## src/rtl/layer_seq_pkg.sv

```systemverilog
// ============================================================================
// Module      : layer_seq_pkg
// Description : Shared state encoding and default sizing for the layer sequencer.
// Revision    : 1.0 - initial release
// ============================================================================
`default_nettype none

package layer_seq_pkg;

    localparam int DEF_TILE_W      = 8;
    localparam int DEF_ADDR_W      = 32;
    localparam int DEF_TILE_BYTES  = 256;
    localparam int DEF_TIMEOUT_CYC = 4096;

    typedef enum logic [2:0] {
        ST_IDLE  = 3'd0,
        ST_ISSUE = 3'd1,
        ST_WAIT  = 3'd2,
        ST_DONE  = 3'd3,
        ST_ERROR = 3'd4
    } seq_state_t;

endpackage

`default_nettype wire

```

## src/rtl/layer_sequencer_if.sv

```systemverilog
// ============================================================================
// Module      : layer_sequencer_if
// Description : Tile start/done handshake between sequencer and compute engine.
// Revision    : 1.0 - initial release
// ============================================================================
`default_nettype none

interface layer_sequencer_if
    import layer_seq_pkg::*;
#(
    parameter int TILE_W = DEF_TILE_W,
    parameter int ADDR_W = DEF_ADDR_W
) ();

    logic              eng_start;
    logic [TILE_W-1:0] eng_tile_idx;
    logic [ADDR_W-1:0] eng_addr;
    logic              eng_relu;
    logic              eng_done;

    modport master (
        output eng_start,
        output eng_tile_idx,
        output eng_addr,
        output eng_relu,
        input  eng_done
    );

    modport slave (
        input  eng_start,
        input  eng_tile_idx,
        input  eng_addr,
        input  eng_relu,
        output eng_done
    );

endinterface

`default_nettype wire

```

## src/rtl/seq_watchdog.sv

```systemverilog
// ============================================================================
// Module      : seq_watchdog
// Description : Per-tile wait counter; expired asserts at TIMEOUT_CYC-1.
// Revision    : 1.0 - initial release
// ============================================================================
`default_nettype none

module seq_watchdog
    import layer_seq_pkg::*;
#(
    parameter int TIMEOUT_CYC = DEF_TIMEOUT_CYC
) (
    input  wire  HCLK,
    input  wire  HRESETn,
    input  wire  clear,
    input  wire  enable,
    output logic expired
);

    localparam int               c_cnt_w = $clog2(TIMEOUT_CYC);
    localparam logic [c_cnt_w-1:0] c_limit = c_cnt_w'(TIMEOUT_CYC - 1);

    logic [c_cnt_w-1:0] r_cnt;
    logic               w_expired;

    assign w_expired = (r_cnt == c_limit);
    assign expired   = w_expired;

    // Saturates at the limit so a late exit from WAIT never sees a wrapped count
    always_ff @(posedge HCLK or negedge HRESETn) begin
        if (!HRESETn) begin
            r_cnt <= '0;
        end else if (clear) begin
            r_cnt <= '0;
        end else if (enable && !w_expired) begin
            r_cnt <= r_cnt + c_cnt_w'(1);
        end
    end

endmodule

`default_nettype wire

```

## src/rtl/layer_sequencer.sv

```systemverilog
// ============================================================================
// Module      : layer_sequencer
// Description : Issues one layer of tiles to the engine on a trigger rising edge.
// Revision    : 1.0 - initial release
// ============================================================================
`default_nettype none

module layer_sequencer
    import layer_seq_pkg::*;
#(
    parameter int TILE_W      = DEF_TILE_W,
    parameter int ADDR_W      = DEF_ADDR_W,
    parameter int TILE_BYTES  = DEF_TILE_BYTES,
    parameter int TIMEOUT_CYC = DEF_TIMEOUT_CYC
) (
    input  wire                HCLK,
    input  wire                HRESETn,
    input  wire                read_trigger,
    input  wire                is_relu,
    input  wire                is_last,
    input  wire  [TILE_W-1:0]  num_tiles,
    input  wire  [ADDR_W-1:0]  base_addr,
    layer_sequencer_if.master  eng,
    output logic               busy,
    output logic               done_irq,
    output logic               layer_done,
    output logic               last_layer,
    output logic               err
);

    seq_state_t        r_state;
    seq_state_t        w_next_state;
    logic              r_trig_q;
    logic              w_start_ev;
    logic [TILE_W-1:0] r_num;
    logic [TILE_W-1:0] r_idx;
    logic [ADDR_W-1:0] r_addr;
    logic              r_relu;
    logic              r_last;
    logic              r_layer_done;
    logic              r_last_layer;
    logic              r_err;
    logic              w_last_tile;
    logic              w_wd_expired;
    logic              w_eng_start;
    logic              w_busy;
    logic              w_done_irq;

    assign w_start_ev  = read_trigger & ~r_trig_q;
    assign w_last_tile = (r_idx == r_num - TILE_W'(1));

    seq_watchdog #(
        .TIMEOUT_CYC (TIMEOUT_CYC)
    ) u_watchdog (
        .HCLK    (HCLK),
        .HRESETn (HRESETn),
        .clear   (r_state == ST_ISSUE),
        .enable  (r_state == ST_WAIT),
        .expired (w_wd_expired)
    );

    always_ff @(posedge HCLK or negedge HRESETn) begin
        if (!HRESETn) begin
            r_state <= ST_IDLE;
        end else begin
            r_state <= w_next_state;
        end
    end

    // A done pulse takes priority over a watchdog expiry in the same cycle
    always_comb begin
        w_next_state = r_state;
        case (r_state)
            ST_IDLE: begin
                if (w_start_ev) begin
                    w_next_state = (num_tiles == '0) ? ST_DONE : ST_ISSUE;
                end
            end
            ST_ISSUE: w_next_state = ST_WAIT;
            ST_WAIT: begin
                if (eng.eng_done) begin
                    w_next_state = w_last_tile ? ST_DONE : ST_ISSUE;
                end else if (w_wd_expired) begin
                    w_next_state = ST_ERROR;
                end
            end
            ST_DONE:  w_next_state = ST_IDLE;
            ST_ERROR: w_next_state = ST_IDLE;
            default:  w_next_state = ST_IDLE;
        endcase
    end

    always_comb begin
        w_eng_start = 1'b0;
        w_busy      = 1'b1;
        w_done_irq  = 1'b0;
        case (r_state)
            ST_IDLE:  w_busy      = 1'b0;
            ST_ISSUE: w_eng_start = 1'b1;
            ST_DONE:  w_done_irq  = 1'b1;
            default:  ;
        endcase
    end

    // Run parameters are snapshotted on the accepted edge so mid-run input changes are ignored
    always_ff @(posedge HCLK or negedge HRESETn) begin
        if (!HRESETn) begin
            r_trig_q     <= 1'b0;
            r_num        <= '0;
            r_idx        <= '0;
            r_addr       <= '0;
            r_relu       <= 1'b0;
            r_last       <= 1'b0;
            r_layer_done <= 1'b0;
            r_last_layer <= 1'b0;
            r_err        <= 1'b0;
        end else begin
            r_trig_q <= read_trigger;
            case (r_state)
                ST_IDLE: begin
                    if (w_start_ev) begin
                        r_num        <= num_tiles;
                        r_idx        <= '0;
                        r_addr       <= base_addr;
                        r_relu       <= is_relu;
                        r_last       <= is_last;
                        r_layer_done <= 1'b0;
                        r_last_layer <= 1'b0;
                        r_err        <= 1'b0;
                    end
                end
                ST_WAIT: begin
                    if (eng.eng_done && !w_last_tile) begin
                        r_idx  <= r_idx + TILE_W'(1);
                        r_addr <= r_addr + ADDR_W'(TILE_BYTES);
                    end
                end
                ST_DONE: begin
                    r_layer_done <= 1'b1;
                    r_last_layer <= r_last;
                end
                ST_ERROR: r_err <= 1'b1;
                default:  ;
            endcase
        end
    end

    assign eng.eng_start    = w_eng_start;
    assign eng.eng_tile_idx = r_idx;
    assign eng.eng_addr     = r_addr;
    assign eng.eng_relu     = r_relu;
    assign busy             = w_busy;
    assign done_irq         = w_done_irq;
    assign layer_done       = r_layer_done;
    assign last_layer       = r_last_layer;
    assign err              = r_err;

endmodule

`default_nettype wire

```

## src/flat_wrapper.sv

```systemverilog
// flat-port wrapper written by rule: the top's interface ports become plain ports
module layer_sequencer_flat import layer_seq_pkg::*;
#(
    parameter int TILE_W      = DEF_TILE_W,
    parameter int ADDR_W      = DEF_ADDR_W,
    parameter int TILE_BYTES  = DEF_TILE_BYTES,
    parameter int TIMEOUT_CYC = DEF_TIMEOUT_CYC
)
  (HCLK, HRESETn, read_trigger, is_relu, is_last, num_tiles, base_addr, busy, done_irq, layer_done, last_layer, err, eng_eng_start, eng_eng_tile_idx, eng_eng_addr, eng_eng_relu, eng_eng_done);
  layer_sequencer_if #(.TILE_W(TILE_W), .ADDR_W(ADDR_W)) eng_i ();
  input  wire HCLK;
  input  wire HRESETn;
  input  wire read_trigger;
  input  wire is_relu;
  input  wire is_last;
  input  wire  [TILE_W-1:0] num_tiles;
  input  wire  [ADDR_W-1:0] base_addr;
  output logic busy;
  output logic done_irq;
  output logic layer_done;
  output logic last_layer;
  output logic err;
  output wire logic [$bits(eng_i.eng_start)-1:0] eng_eng_start;
  output wire logic [$bits(eng_i.eng_tile_idx)-1:0] eng_eng_tile_idx;
  output wire logic [$bits(eng_i.eng_addr)-1:0] eng_eng_addr;
  output wire logic [$bits(eng_i.eng_relu)-1:0] eng_eng_relu;
  input wire logic [$bits(eng_i.eng_done)-1:0] eng_eng_done;
  assign eng_eng_start = eng_i.eng_start;
  assign eng_eng_tile_idx = eng_i.eng_tile_idx;
  assign eng_eng_addr = eng_i.eng_addr;
  assign eng_eng_relu = eng_i.eng_relu;
  assign eng_i.eng_done = eng_eng_done;
  layer_sequencer #(.TILE_W(TILE_W), .ADDR_W(ADDR_W), .TILE_BYTES(TILE_BYTES), .TIMEOUT_CYC(TIMEOUT_CYC)) u_core (.HCLK(HCLK), .HRESETn(HRESETn), .read_trigger(read_trigger), .is_relu(is_relu), .is_last(is_last), .num_tiles(num_tiles), .base_addr(base_addr), .eng(eng_i), .busy(busy), .done_irq(done_irq), .layer_done(layer_done), .last_layer(last_layer), .err(err));
endmodule
```

## config.mk

```make
export PLATFORM = ihp-sg13g2
export DESIGN_NAME = layer_sequencer_flat
export DESIGN_NICKNAME = d
export VERILOG_FILES = /design/src/rtl/layer_seq_pkg.sv /design/src/rtl/layer_sequencer_if.sv /design/src/rtl/seq_watchdog.sv /design/src/rtl/layer_sequencer.sv /design/src/flat_wrapper.sv
export SDC_FILE = /design/constraint.sdc
export NUM_CORES = 1
export LEC_CHECK = 0
export BUFFER_PORTS_ARGS = -buffer_cell sg13g2_buf_1
export CORE_MARGIN = 22
export CORE_UTILIZATION = 30
export CTS_BUF_LIST = sg13g2_buf_16
export DETAILED_ROUTE_END_ITERATION = 12
export HOLD_SLACK_MARGIN = 0.03
export PLACE_DENSITY = 0.47
export SETUP_SLACK_MARGIN = 0.3
export SLEW_MARGIN = 30
export SYNTH_ARGS = -nofsm -noshare
export SYNTH_HDL_FRONTEND = slang
export SYNTH_HIERARCHICAL = 1
export SYNTH_SLANG_ARGS = --single-unit
```

## constraint.sdc

```tcl
create_clock -name HCLK -period 1.55 [get_ports HCLK]
set_input_delay 0.155 -clock HCLK [delete_from_list [all_inputs] [get_ports HCLK]]
set_output_delay 0.155 -clock HCLK [all_outputs]
set_load 0.005 [all_outputs]
```

# --- Yosys cells after proc, flatten, opt, wreduce, memory -nomap -nowiden ---
# Cells that the tools add are included.
word_totals:
  register_bits: 69
  elab_cells: 62
  in_bits: 46
op_classes:
  reduce_logical: 15
  n_eq_ne: 9
  bitwise_logic: 2
  n_mux: 21
  n_addsub: 4
op_table:
  columns: ["op", "count"]
  rows:
  - ["32-bit 2-to-1 mux", 2]
  - ["32-bit case mux with 2 select lines", 1]
  - ["32-bit by 9-bit adder with 32-bit output (second input constant)", 1]
  - ["12-bit 2-to-1 mux", 2]
  - ["8-bit 2-to-1 mux", 2]
  - ["8-bit case mux with 2 select lines", 1]
  - ["12-bit by 1-bit adder with 12-bit output (second input constant)", 1]
  - ["12-bit == test (second input constant)", 1]
  - ["3-bit 2-to-1 mux", 3]
  - ["3-bit case mux with 3 select lines", 1]
  - ["8-bit by 1-bit adder with 8-bit output (second input constant)", 1]
  - ["8-bit == test", 1]
  - ["8-bit logical NOT", 1]
  - ["2-bit AND reduction", 4]
  - ["2-bit nonzero test", 4]
  - ["8-bit by 1-bit subtractor with 8-bit output (second input constant)", 1]
  - ["3-bit by 2-bit == test with 1-bit output (second input constant)", 2]
  - ["1-bit case mux with 2 select lines", 3]
  - ["1-bit 2-to-1 mux", 4]
  - ["2-bit 2-to-1 mux", 2]
  - ["2-bit by 1-bit != test with 1-bit output (second input constant)", 2]
  - ["3-bit by 1-bit == test with 1-bit output (second input constant)", 1]
  - ["3-bit == test (second input constant)", 1]
  - ["3-bit logical NOT", 1]
  - ["6 further kinds", 8]

# --- Longest topological paths before layout ---
# Gate-level depths: netlist (run 1).
depth:
  word_depth: 6
  ltp_mapped: 10
  depth_no_buf: 7

# --- Cells and area by module ---
# Netlist (run 1), hierarchy kept.
by_module_without_submodules:
  columns: ["module", "seq_area_each_um2", "instances", "area_per_inst_um2", "cells_per_inst"]
  rows:
  - ["layer_sequencer", 2792.4, 1, 5680.2, 360]
  - ["seq_watchdog", 587.9, 1, 1137.6, 68]

# --- Worst setup path after synthesis (run 1) ---
# No wires, ideal clock.
synth_path:
  path_kind: "reg-to-reg"
  from: "register u_core.r_addr[8], in the netlist u_core/eng.eng_addr[8]"
  to: "register u_core.r_addr[21], in the netlist u_core/eng.eng_addr[21]"
  path_stages_with_launch: 10
  arrival_ps: 1273
  slack_ps: 150
  setup_time_ps: 126
  synth_period_minus_slack_ps: 1400
  n_path_buf: 2
  cell_sequence: "dfrbpq_1 -> nand3_1 -> buf_1 -> or3_1 -> buf_1 -> nor3_1 -> nand2_1 -> nor4_1 -> xnor2_1 -> o21ai_1"
synth_via:
  elab_chain_cells: 3
synth_rtl:
  columns: ["item", "line_no", "source"]
  rows:
  - ["start, declared", "layer_sequencer.sv:37", "logic [ADDR_W-1:0] r_addr;"]
  - ["start signal, assigned", "layer_sequencer.sv:124", "r_addr <= base_addr;"]
  - ["start signal, assigned", "layer_sequencer.sv:135", "r_addr <= r_addr + ADDR_W'(TILE_BYTES);"]
  - ["32-bit by 9-bit adder with 32-bit output", "layer_sequencer.sv:135", null]
  - ["32-bit 2-to-1 mux", "layer_sequencer.sv:133", "if (eng.eng_done && !w_last_tile) begin"]
  - ["32-bit case mux with 2 select lines", "layer_sequencer.sv:119", "case (r_state)"]
# No other way between the ends. The select of a mux whose other input is x is not followed.
# A chain may end at the register's enable or synchronous reset.

# --- Final worst setup path (run 1) ---
layout_path:
  from: "register u_core.r_num[3]"
  to: "register u_core.r_addr[25], in the netlist u_core/eng.eng_addr[25]"
layout_via:
  elab_chain_cells: 6
layout_rtl:
  columns: ["item", "line_no", "source"]
  rows:
  - ["start, declared", "layer_sequencer.sv:35", "logic [TILE_W-1:0] r_num;"]
  - ["start signal, assigned", "layer_sequencer.sv:122", "r_num <= num_tiles;"]
  - ["8-bit by 1-bit subtractor with 8-bit output", "layer_sequencer.sv:50", "assign w_last_tile = (r_idx == r_num - TILE_W'(1));"]
  - ["8-bit == test", "layer_sequencer.sv:50", null]
  - ["1-bit logical NOT", "layer_sequencer.sv:133", null]
  - ["1-bit logical AND", "layer_sequencer.sv:133", null]
  - ["2-bit by 1-bit != test with 1-bit output (no source line)", null, null]
  - ["3-bit AND reduction (no source line)", null, null]
# No other way between the ends.

==> results.json, run 1 <==
{
  "drc": 0,
  "die_w_microns": 195,
  "synth_common_cells": "dfrbpq_1 (69), nand2_1 (37), o21ai_1 (37), inv_1 (36), nor2_1 (29)",
  "synth_fp_nets": 474,
  "finClkSkew_ps": 5.72,
  "ys_ff_latch": 69,
  "cts.sinks": 69,
  "pin_count": 93,
  "postSynthAreaPerCell_sq_um": 15.9,
  "total_leakage_power_nw": 855,
  "grt_pass1_wl_microns": 26100,
  "grt_max_degree": 17,
  "cts_buffers": 17,
  "hold-path-endpoint": "u_core/r_trig_q",
  "metal4_length_microns": 265,
  "cts_hold_buffers": 0,
  "diodes": 0,
  "dr_wl_metal3_microns": 7390,
  "coreArea_sq_um": 22100,
  "grt_usage": 0.0608,
  "fin_cells": 624,
  "via_per_inst": 5.92,
  "synth.most_common_cell": "dfrbpq_1",
  "antenna_found_initial": 0,
  "cp_top_family": "simple AND/OR/NAND/NOR gates",
  "synth_warnings": 5,
  "reg2reg_from": "u_core/r_num[3]",
  "final_area_sq_um": 9360,
  "start_util": 0.308,
  "maxCapViolCount": 0,
  "crit_arrival_ps": 1620,
  "die_h_microns": 195,
  "ant_nets": 0,
  "layout-drive-gt1-share": 0.143,
  "power.density_nw_per_um2": 716,
  "crit_chain": "nor4_2, xnor2_1, a221oi_1, buf_2, nor4_2, buf_2, buf_8, buf_16, nor3_2, o21ai_1, nand3_1",
  "yosys.area.top_type_share": 0.496,
  "fin_util": 0.423,
  "first_pass_iters": 4,
  "root_buffer": "buf_16",
  "dp.cells": 570,
  "cp.buffers_inverters": 4,
  "critPathMaxStageDelay_ps": 240,
  "num_vias": 3694,
  "dieArea_sq_um": 37900,
  "violations": "max-fanout violations",
  "clk_latency_ps": 220,
  "status": "finished, violations left",
  "worst_r2r_endpoint": "u_core/eng.eng_addr[25]",
  "wire_per_inst_microns": 27.0,
  "syn2layout_area_growth_pct": 37.3,
  "worstMarginPinSlew_ps": 298,
  "cp_max_fo": 7,
  "timing.final.ws_setup_ps": 19.1,
  "ys.flop_type": "dfrbpq_1",
  "path_clk_slew_ps": 20,
  "finalPower_mw": 6.70,
  "crit_path_start_kind": "flip-flop",
  "synth_cell_types": 31,
  "fin_crit_ps": 1530,
  "maxSlewHeadroom": 0.881,
  "n_tap_cell": 0,
  "hold_depth": 1,
  "rows": 39,
  "reg2reg_depth": 11,
  "synth_seq_area_share": 0.496,
  "synth_top_cell_by_area": "dfrbpq_1",
  "fmax_mhz": 653,
  "slowest_stage": "nor4_2",
  "cts_buffer_depth": 2,
  "syn_inst": 428,
  "synth.area.top_cells": "dfrbpq_1 (50%), o21ai_1 (4.9%), nand2_1 (3.9%)",
  "final_nets": 661,
  "rsz0062_at_grt": "yes",
  "h-tree-depth": 4,
  "cts_tree": "done",
  "grt_overflow": 0,
  "slew_violations": 0,
  "place.gp.congestion": 0.537,
  "ir_drop_v": 0.00793,
  "finalSetupViolations": 0,
  "first_global_vias": 3864,
  "cp.required_ps": 1640,
  "hold_violations": 0,
  "hpwl_microns": 13100,
  "wl_metal2_microns": 9210,
  "hp-start": "read_trigger",
  "drt_wl_total_microns": 16900,
  "crit_type": "flip-flop to flip-flop",
  "syn-cell-area_sq_um": 6820,
  "rrSetupSlack_ps": 20,
  "hold_class": "primary input to flip-flop",
  "finalCritPeriodShare": 0.988,
  "worstSetupEndpointType": "flip-flop",
  "drtIter0Drc": 180,
  "drv_fanout": 1,
  "dp_slack_ps": -1.38,
  "portBuffers": 92,
  "placed_cell_area_sq_um": 7980
}
## layout by cell type, fill, tap and decap left out, types with 2 or more instances in the layout
cell,instances
a21oi_2,6
xor2_1,3
nor4_2,8
nand2_2,6
nor4_1,5
o21ai_1,37
nand4_1,14
xnor2_1,8
mux2_1,12
a21oi_1,20
buf_4,3
or4_1,2
nor3_2,10
nor2_2,3
nor3_1,18
and4_1,3
nor2b_1,7
buf_8,8
buf_2,17
nand3_1,27
buf_16,21
nand2_1,31
nand2b_1,5
nor2_1,26
dfrbpq_2,3
nand3b_1,5
or3_1,9
dfrbpq_1,66
and2_1,10
inv_1,46
buf_1,155
a221oi_1,6
a22oi_1,18
## kinds of logic (layout without fill, tap and decap cells)
family          Yosys count  in the layout  synth area share
simple gates            192            192             0.266
mux                      13             13            0.0346
compound gates           88             88             0.127
flops                    69             69             0.496
xor+xnor                 11             11            0.0234
buf+inv                  55            251            0.0535
## report_power, final
group	total, mW	internal (mW)	switching, mW
logic	1.18	0.561	0.622
clock network	2.25	1.60	0.648
registers	3.27	3.00	0.270
total	6.70	5.16	1.54
## state kept, by name, indices dropped and copies added, names as in the netlist
| signal | flops |
|---|---|
| u_core/r_last | 1 |
| u_core/eng.eng_addr | 32 |
| u_core/eng.eng_relu | 1 |
| u_core/last_layer | 1 |
| u_core/u_watchdog/r_cnt | 12 |
| u_core/layer_done | 1 |
| u_core/r_num | 8 |
| u_core/r_state | 3 |
| u_core/r_trig_q | 1 |
| u_core/eng.eng_tile_idx | 8 |
| u_core/err | 1 |
## per-layer routing
metal,share of wire,GRT usage
Metal4,0.016,0.00197
Metal5,0,0
Metal3,0.44,0.0967
Metal2,0.55,0.151
## metrics by stage
| step | TNS, ps | hold slack (ps) |
|---|---|---|
| 2_1_floorplan | 0 | 187 |
| 3_3_place_gp | 0 | 286 |
| 3_5_place_dp | -2.16 | 289 |
| 4_1_cts | 0 | 46.0 |
| 5_1_grt | -1550 | 51.2 |
| 6_report | 0 | 70.1 |
## worst max path at each step
| stage | startpoint | cells after the start | to |
|---|---|---|---|
| finish | u_core/r_num[3] | 11 | u_core/eng.eng_addr[25] |
| global route | u_core/r_num[3] | 12 | u_core/eng.eng_addr[18] |
| CTS | u_core/r_num[0] | 9 | u_core/eng.eng_addr[27] |
| detailed placement | u_core/r_num[1] | 9 | u_core/eng.eng_addr[14] |
| global placement | u_core/r_num[2] | 10 | u_core/eng.eng_addr[16] |
| floorplan | u_core/r_num[1] | 9 | u_core/eng.eng_addr[16] |
## area by class of cell
type,instances,area (sq um)
clock buffers,17,771
clock inverters,11,59.9
fillers,1370,12800
inverters,36,198
multi-input cells,304,3250
flip-flops and latches,69,3390
repair buffers,187,1690
## timing repair
action / CTS / global route
gates resized for setup: 18 / 30
setup buffers: 8 / 18
pin swaps: 19 / 27
endpoints found under the setup margin: 42 / 51
(Power assumes the default switching activity.)
==> inputs of run 2 (changes only) <==
--- a/config.mk
+++ b/config.mk
@@ -12,6 +12,7 @@
 export DETAILED_ROUTE_END_ITERATION = 12
 export HOLD_SLACK_MARGIN = 0.03
 export PLACE_DENSITY = 0.47
+export REMOVE_ABC_BUFFERS = 1
 export SETUP_SLACK_MARGIN = 0.3
 export SLEW_MARGIN = 30
 export SYNTH_ARGS = -nofsm -noshare
==> results.json, run 2 (synthesis results as in run 1) <==
{
  "hold_violations": 0,
  "status": "finished, violations left",
  "cp.buffers_inverters": 3,
  "seq_power_share": 0.490,
  "die_w_microns": 195,
  "start_util": 0.308,
  "antenna_found_initial": 0,
  "reg2reg_from": "u_core/r_num[1]",
  "critPathMaxStageDelay_ps": 240,
  "ant_nets": 0,
  "final_nets": 659,
  "fin_crit_ps": 1560,
  "cts_buffers": 17,
  "crit_type": "flip-flop to flip-flop",
  "worstMarginPinSlew_ps": 308,
  "layout-drive-gt1-share": 0.117,
  "grt_usage": 0.0605,
  "first_global_vias": 3864,
  "syn2layout_area_growth_pct": 35.2,
  "combPwrFrac": 0.171,
  "grt_overflow": 0,
  "clk_latency_ps": 210,
  "pin_count": 93,
  "finalSetupViolations": 1,
  "timing.final.ws_setup_ps": -5.21,
  "hpwl_microns": 13100,
  "first_pass_iters": 4,
  "ir_drop_v": 0.00707,
  "drv_fanout": 1,
  "fin_cells": 622,
  "crit_top_cell": "buf_1",
  "final_common_cell": "buf_1",
  "clkPwrFrac": 0.339,
  "finalHoldWorstSlack_ps": 54.5,
  "n_tap_cell": 0,
  "cts_buffer_depth": 2,
  "rsz0062_at_grt": "yes",
  "drc": 0,
  "total_leakage_power_nw": 858,
  "p_sw_mw": 1.51,
  "die_h_microns": 195,
  "finalCritPeriodShare": 1.00,
  "maxCapViolCount": 0,
  "grt_pass1_wl_microns": 26400,
  "h-tree-depth": 4,
  "cp_max_fo": 6,
  "worstSetupEndpointType": "flip-flop",
  "final_cell_mix": "buf_1 (156), dfrbpq_1 (67), inv_1 (47)",
  "slowest_stage": "or4_1",
  "sw_frac_of_total": 0.227,
  "crit_arrival_ps": 1650,
  "final.fill_count": 1397,
  "dieArea_sq_um": 37900,
  "cts.sinks": 69,
  "dp.cells": 571,
  "crit_start": "u_core/r_num[1]",
  "hp-start": "read_trigger",
  "crit_chain": "nor4_2, buf_1, nand2_1, mux2_1, or4_1, a21oi_2, buf_8, buf_1, nor3_2, nor2_1",
  "dp_slack_ps": -47.9,
  "final_area_sq_um": 9220,
  "tns_ps": -5.21,
  "hold_class": "primary input to flip-flop",
  "fin_util": 0.416,
  "place.gp.congestion": 0.524,
  "coreArea_sq_um": 22100,
  "path_clk_slew_ps": 20,
  "diodes": 0,
  "wire_per_inst_microns": 26.8,
  "violations": "max-fanout violations, negative setup slack",
  "placed_cell_area_sq_um": 7860,
  "slew_violations": 0,
  "maxSlewHeadroom": 0.877,
  "fmax_mhz": 643,
  "cts_tree": "done",
  "drt_wl_total_microns": 16700,
  "finalPower_mw": 6.63,
  "cell_internal_pwr_mw": 5.12,
  "crit_path_start_kind": "flip-flop",
  "grt_max_degree": 17,
  "rows": 39,
  "drtIter0Drc": 148,
  "cp_top_family": "simple AND/OR/NAND/NOR gates",
  "power.density_nw_per_um2": 719,
  "largest_reg_flops": 32,
  "finClkSkew_ps": 6.96,
  "via_per_inst": 5.88,
  "portBuffers": 92,
  "cp.required_ps": 1640,
  "num_vias": 3660,
  "root_buffer": "buf_16"
}
-- run 2: changes by cell type in the layout (fill, tap and decap cells not counted), sizes merged --
cell  change
buf       -2
-- run 2: worst register-to-register path, stage delays in order, from the launching register on --
cell,delay (ps)
dfrbpq_2,180
nor4_2,200
buf_1,120
nand2_1,60
mux2_1,160
or4_1,240
a21oi_2,170
buf_8,120
buf_1,70
nor3_2,40
nor2_1,50
-- run 2: final timing paths --
path,end,slack (ps),cells past startpoint
setup / recovery,u_core/eng.eng_addr[28],-5,10
hold / removal,u_core/r_trig_q,50,1
setup reg to reg,u_core/eng.eng_addr[28],-5,10
hold reg to reg,u_core/last_layer,290,2
max in group asynchronous,u_core/eng.eng_tile_idx[3],820,3
min in group asynchronous,u_core/eng.eng_tile_idx[6],380,2
-- run 2: layout make-up --
class                           instances  area (sq um)  area share
Sequential cell                        69          3380       0.367
Multi-Input combinational cell        304          3210       0.348
Timing Repair Buffer                  185          1600       0.174
Clock buffer                           17           771      0.0837
Inverter                               36           196      0.0213
Clock inverter                         11          59.9     0.00650
-- run 2: metal layers --
layer | share of wire | wire (microns) | vias to the layer above | GRT usage
Metal5 | 0 | 0 | - | 0
Metal4 | 0.0096 | 160 | 0 | 0
Metal3 | 0.43 | 7200 | 45 | 0.0940
Metal2 | 0.56 | 9300 | 1649 | 0.155
Metal1 | - | - | 1966 | -
-- run 2: what timing repair did --
action / in CTS / in global routing
resized for setup: 20 / 35
hold buffers: 0 / 0
endpoints found under the setup margin: 44 / 54
hold endpoints to repair: 0 / 0
setup buffers: 15 / 8
pin swaps: 14 / 28
-- run 2: power groups by stage --
stage                     Clock (mW)  Sequential [mW]  Combinational, mW
final                           2.25             3.25               1.13
after global routing            2.37             3.30               1.29
after CTS                       2.29             3.24               1.12
after detailed placement           0             3.26               1.07
after global placement             0             3.25               1.07
after floorplan                    0             3.25              0.522
==> inputs of run 3 (changes only) <==
--- a/config.mk
+++ b/config.mk
@@ -7,11 +7,11 @@
 export LEC_CHECK = 0
 export BUFFER_PORTS_ARGS = -buffer_cell sg13g2_buf_1
 export CORE_MARGIN = 22
-export CORE_UTILIZATION = 30
+export CORE_UTILIZATION = 40
 export CTS_BUF_LIST = sg13g2_buf_16
 export DETAILED_ROUTE_END_ITERATION = 12
-export HOLD_SLACK_MARGIN = 0.03
-export PLACE_DENSITY = 0.47
+export HOLD_SLACK_MARGIN = 0.15
+export PLACE_DENSITY = 0.6
 export REMOVE_ABC_BUFFERS = 1
 export SETUP_SLACK_MARGIN = 0.3
 export SLEW_MARGIN = 30
==> results.json, run 3 (synthesis results as in run 1) <==
{
  "rsz0062_at_grt": "yes",
  "first_pass_iters": 4,
  "drt_wl_total_microns": 16500,
  "antenna_found_initial": 0,
  "ant_nets": 0,
  "crit_type": "flip-flop to flip-flop",
  "power.density_nw_per_um2": 685,
  "grt_pass1_wl_microns": 25800,
  "register_area_sq_um": 3390,
  "die_h_microns": 175,
  "worstMarginPinSlew_ps": 303,
  "violations": "max-fanout violations",
  "die_w_microns": 175,
  "ir_drop_v": 0.00905,
  "drv_fanout": 1,
  "grt_usage": 0.0743,
  "first_global_vias": 3997,
  "multi_input_area_sq_um": 3220,
  "cp_max_fo": 7,
  "fin_crit_ps": 1540,
  "finalCritPeriodShare": 0.994,
  "total_leakage_power_nw": 502,
  "hpwl_microns": 12300,
  "coreArea_sq_um": 16700,
  "worstSetupEndpointType": "flip-flop",
  "diodes": 0,
  "start_util": 0.408,
  "fmax_mhz": 649,
  "pin_count": 93,
  "rows": 34,
  "place.gp.congestion": 0.529,
  "cts_buffers": 17,
  "wire_per_inst_microns": 25.0,
  "portBuffers": 92,
  "drc": 0,
  "clk_latency_ps": 210,
  "cp.required_ps": 1640,
  "maxCapViolCount": 0,
  "finClkSkew_ps": 4.98,
  "root_buffer": "buf_16",
  "status": "finished, violations left",
  "grt_overflow": 0,
  "crit_arrival_ps": 1630,
  "slew_violations": 0,
  "cts_buffer_depth": 2,
  "maxSlewHeadroom": 0.879,
  "grt_max_degree": 17,
  "layout-drive-gt1-share": 0.126,
  "via_per_inst": 5.88,
  "largest_reg_flops": 32,
  "num_vias": 3868,
  "dieArea_sq_um": 30500,
  "final_cell_mix": "buf_1 (154), dfrbpq_1 (66), inv_1 (46)",
  "tns_ps": 0,
  "path_clk_slew_ps": 20,
  "cts_tree": "done",
  "finalSetupViolations": 0,
  "n_tap_cell": 0,
  "crit_path_start_kind": "flip-flop",
  "hold_violations": 0,
  "hold_class": "primary input to flip-flop",
  "dp_slack_ps": -40.2,
  "final_nets": 695,
  "drtIter0Drc": 207,
  "cts.sinks": 69,
  "final_common_cell": "buf_1",
  "final.fill_count": 898,
  "syn2layout_area_growth_pct": 44.8,
  "h-tree-depth": 4,
  "timing.final.ws_setup_ps": 9.52
}
-- run 3: changes by cell type in the layout (fill, tap and decap cells not counted), sizes merged --
cell         before  now
dlygate4sd3       0   33
buf             202  205
-- run 3: final cells by class --
| type | count | share of cell area |
|---|---|---|
| Clock inverter | 11 | 0.00607 |
| Sequential cell | 69 | 0.343 |
| Multi-Input combinational cell | 304 | 0.326 |
| Inverter | 36 | 0.0200 |
| Clock buffer | 17 | 0.0781 |
| Timing Repair Buffer | 221 | 0.227 |
-- run 3: final timing paths --
check / from / end / slack, ps / depth (start not counted)
max: u_core/r_num[0] / u_core/eng.eng_addr[28] / 10 / 11
min: base_addr[12] / u_core/eng.eng_addr[12] / 160 / 3
max reg2reg: u_core/r_num[0] / u_core/eng.eng_addr[28] / 10 / 11
min reg2reg: u_core/r_last / u_core/last_layer / 290 / 2
max in group asynchronous: HRESETn / u_core/r_num[0] / 850 / 3
min in group asynchronous: HRESETn / u_core/u_watchdog/r_cnt[2] / 300 / 1
-- run 3: timing repair --
action	in CTS	in global routing
pin swaps	13	29
setup endpoints to repair	41	55
setup buffers	14	12
hold buffers	33	0
endpoints found under the hold margin	33	0
gates resized for setup	23	30
-- run 3: critical path: stages (launching register included) --
cell and delay [ps]:
dfrbpq_2 180, nor4_2 160, buf_2 130, buf_1 70
and2_1 80, a221oi_1 110, nor4_2 220, nor2_2 100
buf_8 110, buf_16 80, a221oi_1 140, nor2_1 50
-- run 3: power by group --
part	internal, mW	switching (mW)
clock network	1.60	0.641
registers	3.00	0.255
logic	0.622	0.650
total	5.22	1.55
-- run 3: metrics by stage --
stage	std cells	instance area, sq um	total power [mW]	hold slack, ps	utilization
after floorplan	409	6650	3.77	187	-
after global placement	570	7980	4.32	275	0.477
after CTS	646	9590	6.74	150	0.574
final	658	9870	6.77	162	0.591
after detailed placement	571	7980	4.35	279	0.478
after global routing	658	9870	7.05	156	0.591
-- run 3: per-layer routing --
| metal | wire [microns] | vias up | track usage |
|---|---|---|---|
| Metal2 | 9090 | 1751 | 0.191 |
| Metal1 | - | 2043 | - |
| Metal3 | 7050 | 72 | 0.115 |
| Metal4 | 315 | 2 | 0.000149 |
| Metal5 | 7 | - | 0 |
